**config.mk**
```make
export PLATFORM = asap7
export DESIGN_NAME = mod_counter_flat
export DESIGN_NICKNAME = d
export VERILOG_FILES = /design/src/rtl/mod_counter_if.sv /design/src/rtl/mod_counter.sv /design/src/flat_wrapper.sv
export SDC_FILE = /design/constraint.sdc
export NUM_CORES = 1
export LEC_CHECK = 0
export BUFFER_PORTS_ARGS = -buffer_cell BUFx2_ASAP7_75t_R
export CAP_MARGIN = 10
export CORE_MARGIN = 1.5
export CORE_UTILIZATION = 59
export CORNER = TC
export CTS_CLUSTER_DIAMETER = 15
export CTS_CLUSTER_SIZE = 10
export DETAILED_ROUTE_END_ITERATION = 10
export PLACE_DENSITY = 0.94
export RECOVER_POWER = 50
export SLEW_MARGIN = 10
export SYNTH_ARGS = -nofsm -noshare
export SYNTH_HDL_FRONTEND = slang
export SYNTH_SLANG_ARGS = --single-unit
```
**constraint.sdc**
```tcl
# times in ps, capacitances in fF
create_clock -name clk -period 870 [get_ports clk]
set_clock_uncertainty 20 [all_clocks]
set_input_delay 43.5 -clock clk [delete_from_list [all_inputs] [get_ports clk]]
set_output_delay 43.5 -clock clk [all_outputs]
set_load 5 [all_outputs]
```
**src/rtl/mod_counter_if.sv**
```systemverilog
// mod_counter_if -- signal bundle for the general-purpose counter.
//
// Optional feature macro: COUNTER_PRESCALER_EN (adds the prescale field).
//
// Parameters:
//   counter_size  : width of count, modulo, compare and load values (>= 2)
//   prescale_size : width of the prescaler divisor (prescaler builds only)
//
// Signals (direction as seen from the counter, i.e. the slave modport):
//   enable, load, dir, mode, flag_clr : control inputs
//   cnt_in, modulo, cmp_val           : load / terminal / compare values
//   prescale                          : divisor minus 1 (prescaler builds)
//   cnt_out                           : registered count
//   overflow, underflow               : registered one-cycle event pulses
//   sticky                            : event flag, held until flag_clr
//   match                             : combinational cnt_out == cmp_val
interface mod_counter_if #(
  parameter int counter_size  = 8,
  parameter int prescale_size = 4
);

  logic                     enable;
  logic                     load;
  logic                     dir;
  logic                     mode;
  logic                     flag_clr;
  logic [counter_size-1:0]  cnt_in;
  logic [counter_size-1:0]  modulo;
  logic [counter_size-1:0]  cmp_val;
`ifdef COUNTER_PRESCALER_EN
  logic [prescale_size-1:0] prescale;
`endif
  logic [counter_size-1:0]  cnt_out;
  logic                     overflow;
  logic                     underflow;
  logic                     sticky;
  logic                     match;

  // Elaboration-time guard on the widths.
  if (counter_size < 2 || prescale_size < 1) begin : g_bad_width
    $error("mod_counter_if: counter_size must be >= 2 and prescale_size >= 1");
  end

  modport master (
`ifdef COUNTER_PRESCALER_EN
    output prescale,
`endif
    output enable, load, dir, mode, flag_clr, cnt_in, modulo, cmp_val,
    input  cnt_out, overflow, underflow, sticky, match
  );

  modport slave (
`ifdef COUNTER_PRESCALER_EN
    input  prescale,
`endif
    input  enable, load, dir, mode, flag_clr, cnt_in, modulo, cmp_val,
    output cnt_out, overflow, underflow, sticky, match
  );

endinterface

```
**src/rtl/mod_counter.sv**
```systemverilog
// mod_counter -- up/down counter with programmable terminal value, wrap or
// saturate mode, overflow/underflow pulses, sticky event flag and compare.
//
// Optional feature macro: COUNTER_PRESCALER_EN (step only on prescaler tick).
//
// Ports:
//   clk   : clock, all state updates on the rising edge
//   res_n : synchronous active-low reset
//   bus   : mod_counter_if.slave bundle (controls in, count/flags out)
//
// Count range is 0..modulo. A count loaded above modulo is treated as out of
// range: the next up step overflows, the next down step snaps to modulo.
module mod_counter #(
  parameter int counter_size  = 8,
  parameter int prescale_size = 4
) (
  input  logic         clk,
  input  logic         res_n,
  mod_counter_if.slave bus
);

  logic [counter_size-1:0] cnt_q, cnt_d;
  logic                    ovf_q, ovf_d;
  logic                    unf_q, unf_d;
  logic                    sticky_q, sticky_d;
  logic                    tick;

  if (counter_size < 2 || prescale_size < 1) begin : g_bad_width
    $error("mod_counter: counter_size must be >= 2 and prescale_size >= 1");
  end

`ifdef COUNTER_PRESCALER_EN
  logic [prescale_size-1:0] psc_q, psc_d;

  // Prescaler advances only on enabled non-load cycles; load restarts phase.
  always_comb begin
    psc_d = psc_q;
    tick  = 1'b0;
    if (bus.load) begin
      psc_d = '0;
    end else if (bus.enable) begin
      if (psc_q == bus.prescale) begin
        psc_d = '0;
        tick  = 1'b1;
      end else begin
        psc_d = psc_q + 1'b1;
      end
    end
  end

  always_ff @(posedge clk) begin
    if (!res_n) psc_q <= '0;
    else        psc_q <= psc_d;
  end
`else
  assign tick = 1'b1;
`endif

  always_comb begin
    cnt_d = cnt_q;
    ovf_d = 1'b0;
    unf_d = 1'b0;
    if (bus.load) begin
      cnt_d = bus.cnt_in;
    end else if (bus.enable && tick) begin
      if (!bus.dir) begin
        if (cnt_q < bus.modulo) begin
          cnt_d = cnt_q + 1'b1;
        end else begin
          ovf_d = 1'b1;
          cnt_d = bus.mode ? bus.modulo : '0;
        end
      end else begin
        if (cnt_q > bus.modulo) begin
          cnt_d = bus.modulo;
        end else if (cnt_q == '0) begin
          unf_d = 1'b1;
          cnt_d = bus.mode ? '0 : bus.modulo;
        end else begin
          cnt_d = cnt_q - 1'b1;
        end
      end
    end
    // An event in the same cycle as a clear keeps the flag set.
    if (ovf_d || unf_d) sticky_d = 1'b1;
    else if (bus.flag_clr) sticky_d = 1'b0;
    else sticky_d = sticky_q;
  end

  always_ff @(posedge clk) begin
    if (!res_n) begin
      cnt_q    <= '0;
      ovf_q    <= 1'b0;
      unf_q    <= 1'b0;
      sticky_q <= 1'b0;
    end else begin
      cnt_q    <= cnt_d;
      ovf_q    <= ovf_d;
      unf_q    <= unf_d;
      sticky_q <= sticky_d;
    end
  end

  assign bus.cnt_out   = cnt_q;
  assign bus.overflow  = ovf_q;
  assign bus.underflow = unf_q;
  assign bus.sticky    = sticky_q;
  assign bus.match     = (cnt_q == bus.cmp_val);

endmodule

```
**src/flat_wrapper.sv**
```systemverilog
// flat-port wrapper written by rule: the top's interface ports become plain ports
module mod_counter_flat 
#(
  parameter int counter_size  = 8,
  parameter int prescale_size = 4
)
  (clk, res_n, bus_enable, bus_load, bus_dir, bus_mode, bus_flag_clr, bus_cnt_in, bus_modulo, bus_cmp_val, bus_cnt_out, bus_overflow, bus_underflow, bus_sticky, bus_match);
  mod_counter_if #(.counter_size(counter_size), .prescale_size(prescale_size)) bus_i ();
  input  logic clk;
  input  logic res_n;
  input wire logic [$bits(bus_i.enable)-1:0] bus_enable;
  input wire logic [$bits(bus_i.load)-1:0] bus_load;
  input wire logic [$bits(bus_i.dir)-1:0] bus_dir;
  input wire logic [$bits(bus_i.mode)-1:0] bus_mode;
  input wire logic [$bits(bus_i.flag_clr)-1:0] bus_flag_clr;
  input wire logic [$bits(bus_i.cnt_in)-1:0] bus_cnt_in;
  input wire logic [$bits(bus_i.modulo)-1:0] bus_modulo;
  input wire logic [$bits(bus_i.cmp_val)-1:0] bus_cmp_val;
  output wire logic [$bits(bus_i.cnt_out)-1:0] bus_cnt_out;
  output wire logic [$bits(bus_i.overflow)-1:0] bus_overflow;
  output wire logic [$bits(bus_i.underflow)-1:0] bus_underflow;
  output wire logic [$bits(bus_i.sticky)-1:0] bus_sticky;
  output wire logic [$bits(bus_i.match)-1:0] bus_match;
  assign bus_i.enable = bus_enable;
  assign bus_i.load = bus_load;
  assign bus_i.dir = bus_dir;
  assign bus_i.mode = bus_mode;
  assign bus_i.flag_clr = bus_flag_clr;
  assign bus_i.cnt_in = bus_cnt_in;
  assign bus_i.modulo = bus_modulo;
  assign bus_i.cmp_val = bus_cmp_val;
  assign bus_cnt_out = bus_i.cnt_out;
  assign bus_overflow = bus_i.overflow;
  assign bus_underflow = bus_i.underflow;
  assign bus_sticky = bus_i.sticky;
  assign bus_match = bus_i.match;
  mod_counter #(.counter_size(counter_size), .prescale_size(prescale_size)) u_core (.clk(clk), .res_n(res_n), .bus(bus_i));
endmodule
```
**asap7_excerpts/config.mk**
```make
# From asap7/config.mk (excerpt)
# The design's config.mk overrides what is set with ?=.
export DONT_USE_CELLS          = *x1p*_ASAP7* *xp*_ASAP7*
export DONT_USE_CELLS          += SDF* ICG*
export IO_PLACER_H             ?= M4
export IO_PLACER_V             ?= M5
export MIN_ROUTING_LAYER       ?= M2
export MIN_CLK_ROUTING_LAYER   ?= M4
export MAX_ROUTING_LAYER       ?= M7
```
**asap7_excerpts/tech.lef**
```lef
# From asap7/lef/asap7_tech_1x_201209.lef (excerpt)
LAYER M2
  TYPE ROUTING ;
  DIRECTION HORIZONTAL ;
  WIDTH 0.018 ;
  PITCH 0.045 0.036 ;
END M2
LAYER M3
  TYPE ROUTING ;
  DIRECTION VERTICAL ;
  PITCH 0.036 ;
  WIDTH 0.018 ;
END M3
LAYER M4
  TYPE ROUTING ;
  DIRECTION HORIZONTAL ;
  PITCH 0.048 ;
  WIDTH 0.024 ;
END M4
LAYER M5
  TYPE ROUTING ;
  DIRECTION VERTICAL ;
  PITCH 0.048 ;
  WIDTH 0.024 ;
END M5
LAYER M6
  TYPE ROUTING ;
  DIRECTION HORIZONTAL ;
  PITCH 0.064 ;
  WIDTH 0.032 ;
END M6
LAYER M7
  TYPE ROUTING ;
  DIRECTION VERTICAL ;
  PITCH 0.064 ;
  WIDTH 0.032 ;
  TYPE ROUTING ;
  DIRECTION VERTICAL ;
END M7
# From asap7/lef/asap7sc7p5t_28_R_1x_220121a.lef (excerpt)
SITE asap7sc7p5t
  CLASS CORE ;
  SIZE 0.054 BY 0.270 ;
END asap7sc7p5t
```
**asap7_excerpts/setRC.tcl**
```tcl
# From asap7/setRC.tcl (excerpt)
# kohm/um and fF/um, for estimates until the routed wires are extracted.
set_layer_rc -layer M2 -resistance 4.62311E-02 -capacitance 1.84542E-01
set_layer_rc -layer M3 -resistance 3.63251E-02 -capacitance 1.53955E-01
set_layer_rc -layer M4 -resistance 2.03083E-02 -capacitance 1.89434E-01
set_layer_rc -layer M5 -resistance 1.93005E-02 -capacitance 1.71593E-01
set_layer_rc -layer M6 -resistance 1.18619E-02 -capacitance 1.76146E-01
set_layer_rc -layer M7 -resistance 1.25311E-02 -capacitance 1.47030E-01
set_wire_rc -signal -resistance 3.23151E-02 -capacitance 1.73323E-01
set_wire_rc -clock -resistance 5.13971E-02 -capacitance 1.44549E-01
```
**asap7_excerpts/cells.lib**
```liberty
/* An excerpt, not the whole library; the values are those that the flow read. It holds, for a
   selection of cell families, the type with the most instances after synthesis (run 1). It also
   covers part of the worst setup path after synthesis (run 1). Delay tables are given for some arcs
   of that path, cut to the rows and columns near its slews and loads. Further tables are examples,
   with their first few index points only. Units and nominal conditions, the same in each file, are
   given once. Everything else is left out. */
/* asap7/lib/NLDM/asap7sc7p5t_INVBUF_RVT_TT_nldm_220122.lib.gz */
library (asap7sc7p5t_INVBUF_RVT_TT_nldm_211120) {
  delay_model : table_lookup;
  capacitive_load_unit (1,ff);
  leakage_power_unit : "1pW";
  time_unit : "1ps";
  voltage_unit : "1V";
  nom_temperature : 25;
  nom_voltage : 0.7;
  operating_conditions (PVT_0P7V_25C) {
    process : 1;
    temperature : 25;
    voltage : 0.7;
  }
  lu_table_template (delay_template_7x7_x1) {
    variable_1 : input_net_transition;
    variable_2 : total_output_net_capacitance;
  }
  cell (BUFx12f_ASAP7_75t_R) {
    area : 0.26244;
    pin (Y) {
      direction : output;
      function : "A";
      max_capacitance : 368.64;
      timing () {
        related_pin : "A";
        timing_sense : positive_unate;
        timing_type : combinational;
        cell_rise (delay_template_7x7_x1) {
          index_1 ("10, 20");
          index_2 ("5.76, 11.52, 23.04");
          values ( \
            "16.961, 19.547, 24.0485", \
            "20.194, 22.7676, 27.2723" \
          );
        }
      }
    }
    pin (A) {
      direction : input;
      capacitance : 2.34288;
      rise_capacitance : 2.34288;
      fall_capacitance : 2.34141;
    }
  }
  cell (BUFx6f_ASAP7_75t_R) {
    area : 0.1458;
    pin (Y) {
      direction : output;
      function : "A";
      max_capacitance : 184.32;
      timing () {
        related_pin : "A";
        timing_sense : positive_unate;
        timing_type : combinational;
        cell_rise (delay_template_7x7_x1) {
          index_1 ("10, 20, 40");
          index_2 ("5.76, 11.52");
          values ( \
            "18.8364, 23.095", \
            "22.1322, 26.3731", \
            "27.1907, 31.4782" \
          );
        }
      }
    }
    pin (A) {
      direction : input;
      capacitance : 1.20287;
      rise_capacitance : 1.20169;
      fall_capacitance : 1.20287;
    }
  }
  cell (INVx1_ASAP7_75t_R) {
    area : 0.04374;
    leakage_power () {
      value : 51.1588;
    }
    pin (Y) {
      direction : output;
      function : "!A";
      max_capacitance : 46.08;
    }
    pin (A) {
      direction : input;
      capacitance : 0.619928;
      rise_capacitance : 0.619928;
      fall_capacitance : 0.619647;
    }
  }
}
/* asap7/lib/NLDM/asap7sc7p5t_OA_RVT_TT_nldm_211120.lib.gz */
library (asap7sc7p5t_OA_RVT_TT_nldm_211120) {
  lu_table_template (delay_template_7x7_x1) {
    variable_1 : input_net_transition;
    variable_2 : total_output_net_capacitance;
  }
  cell (OA211x2_ASAP7_75t_R) {
    area : 0.11664;
    pin (Y) {
      direction : output;
      function : "(A1 * B * C) + (A2 * B * C)";
      max_capacitance : 92.16;
      timing () {
        related_pin : "A2";
        timing_sense : positive_unate;
        timing_type : combinational;
        cell_rise (delay_template_7x7_x1) {
          index_1 ("5, 10, 20, 40");
          index_2 ("1.44, 2.88");
          values ( \
            "25.6202, 29.7488", \
            "26.9436, 31.0814", \
            "29.9906, 34.1595", \
            "35.6082, 39.7212" \
          );
        }
      }
    }
    pin (A1) {
      direction : input;
      capacitance : 0.488092;
      rise_capacitance : 0.483123;
      fall_capacitance : 0.488092;
    }
    pin (A2) {
      direction : input;
      capacitance : 0.516908;
      rise_capacitance : 0.516651;
      fall_capacitance : 0.516908;
    }
    pin (B) {
      direction : input;
      capacitance : 0.393812;
      rise_capacitance : 0.393812;
      fall_capacitance : 0.387549;
    }
    pin (C) {
      direction : input;
      capacitance : 0.404454;
      rise_capacitance : 0.404454;
      fall_capacitance : 0.395856;
    }
  }
}
/* asap7/lib/NLDM/asap7sc7p5t_SEQ_RVT_TT_nldm_220123.lib */
library (asap7sc7p5t_SEQ_RVT_TT_nldm_220123) {
  lu_table_template (delay_template_7x7) {
    variable_1 : input_net_transition;
    variable_2 : total_output_net_capacitance;
  }
  cell (DFFHQNx1_ASAP7_75t_R) {
    area : 0.2916;
    pin (QN) {
      direction : output;
      function : "IQN";
      max_capacitance : 46.08;
      timing () {
        related_pin : "CLK";
        timing_sense : non_unate;
        timing_type : rising_edge;
        cell_rise (delay_template_7x7) {
          index_1 ("5, 10");
          index_2 ("1.44, 2.88, 5.76");
          values ( \
            "51.7585, 59.6949, 73.0025", \
            "53.4897, 61.4278, 74.7336" \
          );
        }
      }
    }
    pin (CLK) {
      direction : input;
      capacitance : 0.474736;
      rise_capacitance : 0.474467;
      fall_capacitance : 0.474736;
    }
    pin (D) {
      direction : input;
      capacitance : 0.558822;
      rise_capacitance : 0.558822;
      fall_capacitance : 0.555706;
    }
    ff (IQN,IQNN) {
      clocked_on : "CLK";
      next_state : "!D";
    }
  }
}
/* asap7/lib/NLDM/asap7sc7p5t_SIMPLE_RVT_TT_nldm_211120.lib.gz */
library (asap7sc7p5t_SIMPLE_RVT_TT_nldm_211120) {
  lu_table_template (delay_template_7x7_x1) {
    variable_1 : input_net_transition;
    variable_2 : total_output_net_capacitance;
  }
  power_lut_template (power_template_7x7_x1) {
    variable_1 : input_transition_time;
    variable_2 : total_output_net_capacitance;
  }
  cell (AND2x4_ASAP7_75t_R) {
    area : 0.1458;
    pin (Y) {
      direction : output;
      function : "(A * B)";
      max_capacitance : 184.32;
      timing () {
        related_pin : "B";
        timing_sense : positive_unate;
        timing_type : combinational;
        cell_rise (delay_template_7x7_x1) {
          index_1 ("20, 40, 80");
          index_2 ("2.88, 5.76, 11.52");
          values ( \
            "23.3771, 26.9482, 33.2286", \
            "28.2726, 31.9331, 38.3142", \
            "34.775, 38.4717, 44.768" \
          );
        }
      }
    }
    pin (A) {
      direction : input;
      capacitance : 1.02282;
      rise_capacitance : 1.02282;
      fall_capacitance : 1.00014;
    }
    pin (B) {
      direction : input;
      capacitance : 0.986417;
      rise_capacitance : 0.98545;
      fall_capacitance : 0.986417;
    }
  }
  cell (AND3x1_ASAP7_75t_R) {
    area : 0.08748;
    leakage_power () {
      value : 100.76;
    }
    pin (Y) {
      direction : output;
      function : "(A * B * C)";
      max_capacitance : 46.08;
      timing () {
        related_pin : "C";
        timing_sense : positive_unate;
        timing_type : combinational;
        cell_rise (delay_template_7x7_x1) {
          index_1 ("10, 20");
          index_2 ("0.72, 1.44, 2.88");
          values ( \
            "24.2844, 28.0267, 34.4878", \
            "26.0358, 29.7683, 36.2138" \
          );
        }
      }
      internal_power () {
        related_pin : "C";
        rise_power (power_template_7x7_x1) {
          index_1 ("5, 10, 20");
          index_2 ("0.72, 1.44, 2.88");
          values ( \
            "0.0961498, 0.100344, 0.104852", \
            "0.092988, 0.09699, 0.101525", \
            "0.0883267, 0.0919577, 0.0942104" \
          );
        }
      }
    }
    pin (A) {
      direction : input;
      capacitance : 0.589755;
      rise_capacitance : 0.589102;
      fall_capacitance : 0.589755;
    }
    pin (B) {
      direction : input;
      capacitance : 0.553015;
      rise_capacitance : 0.553015;
      fall_capacitance : 0.541101;
    }
    pin (C) {
      direction : input;
      capacitance : 0.55229;
      rise_capacitance : 0.55229;
      fall_capacitance : 0.539277;
    }
  }
  cell (XOR2x2_ASAP7_75t_R) {
    area : 0.16038;
    leakage_power () {
      value : 239.295;
    }
    pin (Y) {
      direction : output;
      function : "(A * !B) + (!A * B)";
      max_capacitance : 92.16;
      internal_power () {
        related_pin : "B";
        when : "!A";
        rise_power (power_template_7x7_x1) {
          index_1 ("5, 10, 20");
          index_2 ("1.44, 2.88");
          values ( \
            "0.198059, 0.204253", \
            "0.195256, 0.201792", \
            "0.192468, 0.198288" \
          );
        }
      }
    }
    pin (A) {
      direction : input;
      capacitance : 0.920837;
      rise_capacitance : 0.839147;
      fall_capacitance : 0.920837;
    }
    pin (B) {
      direction : input;
      capacitance : 0.972031;
      rise_capacitance : 0.972031;
      fall_capacitance : 0.964337;
    }
  }
}
```
; ---- Use of the excerpt's cells after synthesis (run 1)
[synth_cells_by_type]
columns = cell, n, total_area_um2
row1 = INVx1, 21, 0.919
row2 = AND3x1, 17, 1.487
row3 = XOR2x2, 12, 1.925
row4 = DFFHQNx1, 11, 3.208
row5 = OA211x2, 8, 0.933
row6 = BUFx6f, 2, 0.292
row7 = BUFx12f, 1, 0.262
row8 = AND2x4, 1, 0.146
row9 = other types (26), 118, 13.997
row10 = all cells, 191, 23.168

; ---- Slew, load and delay along the worst setup path after synthesis (run 1)
; Ideal clock, no wire load.
[synth_launch]
path_type = register to register
launch_clk_at_ps = 0.0
[synth_arcs]
columns = cell, pins, edge_in_out, input_slew_ps, load_fF, cell_delay_ps
row1 = DFFHQNx1, CLK to QN, rise to rise, 0.0, 2.85, 57.8
row2 = BUFx6f, A to Y, rise to rise, 36.9, 6.66, 27.1
row3 = AND4x1, D to Y, rise to rise, 14.9, 2.03, 38.3
row4 = AND4x2, D to Y, rise to rise, 25.9, 2.56, 42.9
row5 = AND2x4, B to Y, rise to rise, 22.0, 2.86, 23.9
row6 = BUFx12f, A to Y, rise to rise, 12.6, 9.06, 19.3
row7 = AND3x1, C to Y, rise to rise, 12.1, 0.52, 23.6
row8 = OA211x2, A2 to Y, rise to rise, 11.5, 0.87, 25.7
row9 = OA31x2, A1 to Y, rise to rise, 12.5, 0.56, 27.4
[synth_capture]
arrival_time_ps = 286.0
required_ps = 830.3
path_slack_ps = 544.3

==> results of run 1 <==
-- state kept, by name (all words and copies together), names as in the netlist --
register              count
u_core.bus.cnt_out        8
u_core.bus.overflow       1
u_core.bus.sticky         1
u_core.bus.underflow      1
-- placed cells by master (no fill, tap or decap) --
cell / count
AOI211x1: 2
AO21x1: 5
AND3x1: 17
XOR2x2: 12
AO32x1: 2
OR4x1: 4
OA211x2: 8
OA22x2: 1
BUFx2: 46
OR3x1: 3
XNOR2x2: 10
OA221x2: 1
AND4x2: 1
AO31x2: 1
OA31x2: 7
INVx1: 21
DFFHQNx1: 11
AO221x1: 8
OA21x2: 10
XNOR2x1: 1
AND4x1: 8
AOI21x1: 2
NOR2x2: 1
MAJx2: 3
AND2x2: 7
BUFx10: 1
OAI21x1: 8
AND2x4: 1
NOR2x1: 4
OR2x2: 12
NAND2x1: 5
AO211x2: 1
-- per-stage QoR --
stage / hold slack, ps / utilization / worst slack [ps] / cell area [um^2] / power, mW
CTS: 14.5 / 0.721 / 474 / 26.6 / 0.0696
floorplan: 25.6 / - / 544 / 23.2 / 0.0509
detailed placement: 49.8 / 0.707 / 473 / 26.1 / 0.0558
global route: 14.8 / 0.721 / 459 / 26.6 / 0.0715
finish: 14.8 / 0.721 / 468 / 26.6 / 0.0699
global placement: 49.6 / 0.707 / 481 / 26.1 / 0.0554
-- final cells by class --
type	instances	share of cell area
Clock buffer	4	0.0159
Timing Repair Buffer	43	0.118
Inverter	21	0.0346
Sequential cell	11	0.121
Tap cell	44	0.0483
Multi-Input combinational cell	145	0.663
-- report_power, final --
group,internal (mW),switching [mW]
Combinational,0.0184,0.0173
Clock,0.00833,0.00600
Sequential,0.0165,0.00338
Total,0.0432,0.0267
-- routing by layer --
| metal | part of all wire | vias up |
|---|---|---|
| M2 | 0.35 | 1028 |
| M3 | 0.49 | 141 |
| M1 | - | 750 |
| M7 | 0 | - |
| M5 | 0.051 | 0 |
| M6 | 0 | 0 |
| M4 | 0.11 | 27 |
-- critical path, cell delays in order, from the launching register on --
cell and delay (ps):
DFFHQNx1 94, AO31x2 37, AO211x2 28, AOI211x1 68
OAI21x1 66, AND4x1 44, OA31x2 30
-- Yosys cell counts --
library cell | count | area share
AND4x2 | 1 | 0.0050
AO211x2 | 1 | 0.010
BUFx6f | 2 | 0.013
XNOR2x1 | 1 | 0.0076
OA221x2 | 1 | 0.010
OAI21x1 | 8 | 0.040
MAJx2 | 3 | 0.017
OR4x1 | 4 | 0.018
BUFx3 | 5 | 0.019
AND2x2 | 7 | 0.026
NOR2x1 | 4 | 0.015
OA21x2 | 10 | 0.044
OR2x2 | 12 | 0.045
AND3x1 | 17 | 0.064
AO31x2 | 1 | 0.010
DFFHQNx1 | 11 | 0.14
AND2x4 | 1 | 0.0063
AOI211x1 | 2 | 0.015
AOI21x1 | 2 | 0.010
OA31x2 | 7 | 0.066
OA22x2 | 1 | 0.0063
AO32x1 | 2 | 0.010
XOR2x2 | 12 | 0.083
AO221x1 | 8 | 0.050
BUFx12f | 1 | 0.011
OA211x2 | 8 | 0.040
XNOR2x2 | 10 | 0.069
NOR2x2 | 1 | 0.0063
AO21x1 | 5 | 0.019
OR3x1 | 3 | 0.011
NAND2x1 | 5 | 0.019
BUFx2 | 6 | 0.019
INVx1 | 21 | 0.040
AND4x1 | 8 | 0.035
-- path summary, 6_finish.rpt --
path / from / cells past startpoint / to
worst max-delay path: u_core.bus.cnt_out[0] / 6 / u_core.bus.cnt_out[5]
worst min-delay path: res_n / 2 / u_core.bus.underflow
worst max register to register: u_core.bus.cnt_out[0] / 6 / u_core.bus.cnt_out[5]
worst min register to register: u_core.bus.sticky / 3 / u_core.bus.sticky
-- logic make-up after synthesis --
group | share of synthesized area
compound gates | 0.332
simple gates | 0.252
flops | 0.138
xor+xnor | 0.160
fa+ha+maj | 0.0170
buf+inv | 0.101
==> qor.txt, run 1 <==
Mapped Nets = 222
Hpwl dp = 419 um
RSZ-0062 raised after global routing = false
Run status = finished clean
Global-route wire length before repair = 857 um
M3 Routed Length = 269 um
Number of synthesized register bits = 11
Placed cell count = 263
Core ar. = 36.9 um^2
Drt via density = 7.26
Starting density of the core = 0.628
Crit Path Class = flop to flop
DRC violations left = 0
Gr usage total = 0.0771
Worst Hold Class = primary input to flop
Sequential share of the synthesized area = 0.138
Vias in the first global route = 1829
Syn Area/Cell = 0.121 um^2
Routed M4 length = 61 um
Pwr dens = 2630 nW/um^2
Max_cap viols = 0
Fillers = 197
Synthesized area = 23.2 um^2
GRT busiest layer = M2
Yosys cell types = 34
Number of CTS-inserted buffers = 3
Clk slew on worst S/H paths = 26 ps
Hold buffers post-CTS = 1
CTS tree = done
WL/cell = 2.04 um
Area growth syn-to-layout = 14.7%
Pre-Repair DR Iteration Count = 3
Final Max Tran Viols = 0
CTS resizes = 0
Clock Latency Late Sink = 42 ps
Reg2reg setup slack = 468 ps
Largest net degree at the start of global routing = 19
FF/Latch Area = 3.21 um^2
Slew HR = 0.574
M4 Use GR = 0.0192
Final antenna-violating net count = 0
TritonCTS Sinks = 11
H-tree levels = 1
Row count = 22
Post-layout instance count excluding filler cells = 268
CP required = 882 ps
CP endpoint kind = flop
Setup-failing EPs final = 0
Ant diodes = 0
Die area = 85.9 um^2
Final wirelength = 548 um
Pleak = 21.3 nW
Grt M3 use = 0.157
Startpoint Class = flop
Number of setup buffers added after CTS = 0
Final nets = 256
IO buf count = 42
GRT Residual Overflow = 0
Crit-path max FO = 12
Period utilisation layout = 0.462
Die H = 9.27 um
Yosys Warn Count = 1
Global Route M2 Usage = 0.164
CP arrival = 414 ps
Worst Tran Pin Value = 136 ps
Fmax = 2490 MHz
Min Clock Period, post-route = 402 ps
Setup TNS = 0 ps
Fin. Hold Viols = 0
Share of cells above drive strength 1 = 0.549
Multi-input logic area = 17.6 um^2
Root buf cell = BUFx2
DRT iter0 DRCs = 35
RePlAce Congestion = 0.508
WL M2 = 190 um
CTS Buffer Depth = 2
Total number of vias = 1946
Ports = 43
Worst vdd rail ir drop = 0.000780 V
Post-Synthesis Cells = 191
Die width = 9.27 um
Note: power is estimated with default switching activity, not from simulation.
==> run 2: changes to the inputs <==
Settings changed: CORE_UTILIZATION 59 to 50, PLACE_DENSITY 0.94 to 0.86.
Clock period 870 ps to 360 ps, I/O delays scaled along.
==> qor.txt, run 2 (synthesis gave the netlist of run 1 again) <==
Min Clock Period, post-route = 343 ps (-58.6 ps)
Placed cell count = 277 (+5.3%)
Number of CTS-inserted buffers = 3 (unchanged)
Setup-failing EPs final = 0 (unchanged)
Share of cells above drive strength 1 = 0.579 (+0.0301)
Crit-path max cell delay = 77 ps (-17 ps)
Hpwl dp = 439 um (+4.9%)
Global-route wire length before repair = 900 um (+5.0%)
Die width = 9.81 um (+5.8%)
Max_cap viols = 0 (unchanged)
Crit-path cells = BUFx3 -> AND4x1 -> AND4x2 -> AND2x4 -> AND3x1 -> OA211x2 -> OA31x2
Hold Path Sink = u_core.bus.cnt_out[6]
H-tree levels = 1 (unchanged)
CP required = 373 ps (-508 ps)
Worst Hold Class = primary input to flop
Net Sw Power = 65.8 uW (+150%)
Worst Hold Depth = 3 (+1)
Die area = 96.2 um^2 (+12%)
Crit-path max FO = 11 (-1)
Area growth syn-to-layout = 20.1%
Number of setup buffers added after CTS = 0 (unchanged)
Final wirelength = 568 um (+3.6%)
CTS resizes = 0 (unchanged)
Hold Crit Start = bus_modulo[6]
Ant diodes = 0 (unchanged)
M4 Use GR = 0.0142 (-0.00508)
CP endpoint kind = flop
IO buf count = 42 (unchanged)
Drt via density = 7.07 (-2.6%)
Pre-CTS setup slack = 15.3 ps (-458 ps)
TritonCTS Sinks = 11 (unchanged)
Pleak = 22.8 nW (+6.6%)
Crit Path Class = flop to flop
Worst vdd rail ir drop = 0.00126 V (+62%)
R2r startpoint = u_core.bus.cnt_out[0]
Final Max Tran Viols = 0 (unchanged)
Critical R2R Capture = u_core.bus.cnt_out[3]
Pwr dens = 5930 nW/um^2 (+130%)
Largest register FFs = 8 (unchanged)
Period utilisation layout = 0.953 (+0.491)
Internal power = 99.3 uW (+130%)
Vias in the first global route = 1853 (+1.3%)
CP arrival = 357 ps (-57 ps)
CTS tree = done
Fmax = 2910 MHz (+17%)
CTS Buffer Depth = 2 (unchanged)
Root buf cell = BUFx2
DRT iter0 DRCs = 28 (-20%)
Startpoint Class = flop
Ports = 43 (unchanged)
R2R depth = 7 (+1)
Final nets = 272 (+6.3%)
Run status = finished clean
Clock Latency Late Sink = 42 ps (about the same)
Flop pwr share = 0.264 (-0.020)
Post-layout instance count excluding filler cells = 288 (+7.5%)
Slowest CP cell = DFFHQNx1
Leading cell types in the layout, fill and taps excluded = BUFx2 (57), INVx1 (21), AND3x1 (17)
GRT busiest layer = M2
Largest net degree at the start of global routing = 19 (unchanged)
Global Route M2 Usage = 0.160 (-0.00333)
RePlAce Congestion = 0.494 (-2.6%)
Total number of vias = 2036 (+4.6%)
Crit-path leading delay family = simple AND/OR/NAND/NOR gates
Gr usage total = 0.0717 (-0.00541)
GRT Residual Overflow = 0 (unchanged)
Clk slew on worst S/H paths = 25 ps (about the same)
Fin. Hold Viols = 0 (unchanged)
DRC violations left = 0 (unchanged)
Clk network pwr share = 0.154 (-0.051)
Commonest non-fill, non-tap cell in the layout = BUFx2
Combinational share of power = 0.581 (+0.070)
Setup TNS = 0 ps (unchanged)
Final antenna-violating net count = 0 (unchanged)
Final setup margin = 16.9 ps (-451 ps)
Grt M3 use = 0.145 (-0.0115)
RSZ-0062 raised after global routing = false
Core ar. = 43.7 um^2 (+19%)
Row count = 24 (+9.1%)
Starting density of the core = 0.530 (-0.0984)
Pre-Repair DR Iteration Count = 3 (unchanged)
Critical path buffers and inverters = 1 (+1)
Reg2reg setup slack = 17 ps (-451 ps)
Worst Tran Pin Value = 86.7 ps (-49.5 ps)
Switch share = 0.398 (+0.0162)
Slew HR = 0.729 (+0.155)
WL/cell = 1.97 um (-3.5%)
Die H = 9.81 um (+5.8%)
-- run 2: cell types whose count changed in the layout (fill, tap and decap cells not counted) --
cell    before  now
BUFx10       1    0
BUFx3        0    6
BUFx2       46   57
-- run 2: layout make-up --
type | count | area, um^2
Sequential cell | 11 | 3.21
Multi-Input combinational cell | 145 | 17.6
Clock buffer | 4 | 0.292
Timing Repair Buffer | 59 | 4.39
Inverter | 21 | 0.919
Tap cell | 48 | 1.40
Fill cell | 241 | 15.9
-- run 2: power by group through the flow --
stage	clock, mW	combinational (mW)	sequential (mW)
after floorplan	0	0.0800	0.0430
after global placement	0	0.0938	0.0450
after detailed placement	0	0.0944	0.0451
after CTS	0.0255	0.0959	0.0437
after global routing	0.0265	0.0992	0.0439
final	0.0255	0.0959	0.0437
-- run 2: per-layer routing --
layer | wire [um] | part of all wire | vias up
M7 | 0 | 0 | -
M6 | 0 | 0 | 0
M5 | 25 | 0.044 | 0
M4 | 56 | 0.099 | 24
M3 | 273 | 0.48 | 158
M2 | 213 | 0.38 | 1074
M1 | - | - | 780
-- run 2: worst max path at each step --
stage | endpoint | cells after the start | from
finish | u_core.bus.cnt_out[3] | 7 | u_core.bus.cnt_out[0]
global route | u_core.bus.cnt_out[3] | 7 | u_core.bus.cnt_out[0]
CTS | u_core.bus.cnt_out[7] | 7 | u_core.bus.cnt_out[0]
detailed placement | u_core.bus.cnt_out[3] | 7 | u_core.bus.cnt_out[0]
global placement | u_core.bus.cnt_out[3] | 7 | u_core.bus.cnt_out[0]
floorplan | u_core.bus.cnt_out[3] | 8 | u_core.bus.cnt_out[0]
-- run 2: what timing repair did --
item	CTS	global route
endpoints found under the hold margin	6	0
setup endpoints to repair	0	0
hold buffers	7	0
-- run 2: worst min-delay path, stage by stage --
cell and delay, ps:
BUFx2 19, AND3x1 18, OA31x2 23
-- run 2: metrics by stage --
step	util	area, um^2	total power, mW	hold WS [ps]
finish	0.636	27.8	0.165	0.984
global route	0.636	27.8	0.170	0.883
CTS	0.637	27.9	0.165	0.272
detailed placement	0.619	27.1	0.140	24.4
global placement	0.619	27.1	0.139	24.2
floorplan	-	23.2	0.123	0.0504
==> run 3: changes to the inputs <==
Settings changed: CORE_UTILIZATION 50 to 55, PLACE_DENSITY 0.86 to 0.89.
Clock period 360 ps to 330 ps, I/O delays scaled along.
==> qor.txt, run 3 (synthesis gave the netlist of run 1 again) <==
Run status = finished clean
R2R depth = 7 (unchanged)
Total number of vias = 2225 (+9.3%)
Largest net degree at the start of global routing = 19 (unchanged)
Fmax = 3030 MHz (+4.0%)
Final antenna-violating net count = 0 (unchanged)
Critical R2R Capture = u_core.bus.cnt_out[5]
Setup-failing EPs final = 0 (unchanged)
R2r startpoint = u_core.bus.cnt_out[0]
Hold Crit Start = bus_modulo[0]
Final setup margin = 0.0342 ps (-16.9 ps)
Ant diodes = 0 (unchanged)
Final Max Tran Viols = 0 (unchanged)
CP endpoint kind = flop
Pleak = 26.0 nW (+14%)
Reg2reg setup slack = 0.03 ps (-17 ps)
Starting density of the core = 0.581 (+0.0509)
CP required = 344 ps (-29 ps)
Die H = 9.49 um (-3.2%)
IO buf count = 42 (unchanged)
Fin. Hold Viols = 0 (unchanged)
H-tree levels = 1 (unchanged)
Root buf cell = BUFx2
Crit-path max FO = 5 (-6)
Min Clock Period, post-route = 330 ps (-13.1 ps)
RePlAce Congestion = 0.483 (-2.3%)
Share of cells above drive strength 1 = 0.610 (+0.0309)
Commonest non-fill, non-tap cell in the layout = BUFx2
Final wirelength = 658 um (+16%)
Crit Path Class = flop to flop
Die area = 90.1 um^2 (-6.3%)
Pre-Repair DR Iteration Count = 4 (+1)
Global-route wire length before repair = 955 um (+6.1%)
Startpoint Class = flop
Largest register FFs = 8 (unchanged)
DRC violations left = 0 (unchanged)
Max_cap viols = 0 (unchanged)
Clk slew on worst S/H paths = 23 ps (about the same)
CTS tree = done
Crit-path max cell delay = 71 ps (-6 ps)
Row count = 23 (-4.2%)
Clock Latency Late Sink = 44 ps (+3 ps)
Vias in the first global route = 2022 (+9.1%)
Worst Tran Pin Value = 72.4 ps (-14.3 ps)
Worst Hold Depth = 3 (unchanged)
Number of CTS-inserted buffers = 3 (unchanged)
Die width = 9.49 um (-3.2%)
Core ar. = 39.9 um^2 (-8.8%)
Pwr dens = 6820 nW/um^2 (+15%)
Area growth syn-to-layout = 28.2%
Final nets = 291 (+7.0%)
GRT Residual Overflow = 0 (unchanged)
Worst Hold Class = primary input to flop
Leading cell types in the layout, fill and taps excluded = BUFx2 (57), INVx1 (21), BUFx3 (21)
Worst vdd rail ir drop = 0.00260 V (+110%)
CP Launch Point = u_core.bus.cnt_out[0]
Final core utilization = 0.744 (+0.108)
Hpwl dp = 455 um (+3.7%)
Slowest CP cell = DFFHQNx1
Gr usage total = 0.0847 (+0.0130)
Pre-CTS setup slack = -4.51 ps (-19.8 ps)
Period utilisation layout = 1.00 (+0.0469)
Slew HR = 0.774 (+0.0448)
WL/cell = 2.16 um (+9.4%)
Hold Path Sink = u_core.bus.cnt_out[0]
Crit-path cells = BUFx6f -> XNOR2x2 -> OR4x1 -> OR3x2 -> OAI21x1 -> AND4x1 -> OA31x2
RSZ-0062 raised after global routing = true
DRT iter0 DRCs = 41 (+46%)
TritonCTS Sinks = 11 (unchanged)
Ports = 43 (unchanged)
CTS Buffer Depth = 2 (unchanged)
CP arrival = 344 ps (-12 ps)
Drt via density = 7.30 (+3.2%)
[run 3: area by class of cell]
class                           count  area, um^2
Sequential cell                    11        3.21
Timing Repair Buffer               77        6.07
Multi-Input combinational cell    146        17.7
Tap cell                           46        1.34
Inverter                           21       0.919
Clock buffer                        4       0.423
Fill cell                         199        10.2
[run 3: how the worst max path moves through the flow]
stage                     slack, ps                    end  depth (start not counted)
final                          0.03  u_core.bus.cnt_out[5]                          7
after global routing             -4  u_core.bus.cnt_out[5]                          7
after CTS                       0.4  u_core.bus.cnt_out[1]                          7
after detailed placement         -5  u_core.bus.cnt_out[7]                          7
after global placement         -0.3  u_core.bus.cnt_out[5]                          7
after floorplan                   4  u_core.bus.cnt_out[3]                          8
[run 3: report_power, final]
part           internal (mW)  switching, mW
Clock                 0.0219         0.0163
Sequential            0.0434        0.00356
Combinational         0.0602         0.0569
Total                  0.126         0.0768
[run 3: critical path: cells and delay by family (launching register included)]
family | cells | cell delay, ps
XOR/XNOR | 1 | 34
AO/OA/AOI/OAI | 2 | 49
buffers and inverters | 1 | 27
AND/OR/NAND/NOR | 3 | 120
flip-flops | 1 | 71
[run 3: routing by layer]
| metal | global-route usage | routed length, um | vias to the layer above |
|---|---|---|---|
| M6 | 0 | 0 | 0 |
| M7 | 0 | 0 | - |
| M4 | 0.0182 | 84 | 33 |
| M2 | 0.168 | 210 | 1165 |
| M3 | 0.185 | 329 | 205 |
| M1 | - | - | 820 |
| M5 | 0.0364 | 32 | 2 |
[run 3: per-stage QoR]
step / instance area (um^2) / cells / hold slack (ps) / power, mW / TNS, ps
6_report: 29.7 / 305 / 0.675 / 0.202 / 0
5_1_grt: 29.7 / 305 / 1.73 / 0.207 / -10.3
4_1_cts: 29.0 / 297 / 0.422 / 0.196 / 0
3_5_place_dp: 27.7 / 281 / 22.9 / 0.156 / -16.4
3_3_place_gp: 27.7 / 281 / 22.7 / 0.155 / -0.302
2_1_floorplan: 23.2 / 191 / -1.45 / 0.134 / 0
[run 3: what timing repair did]
action                     CTS  global route
resized for setup            0             1
setup endpoints to repair    4             7
gates cloned                 0             1
hold buffers                10             0
hold endpoints to repair     9             0
pin swaps                    2             7
setup buffers                2             7
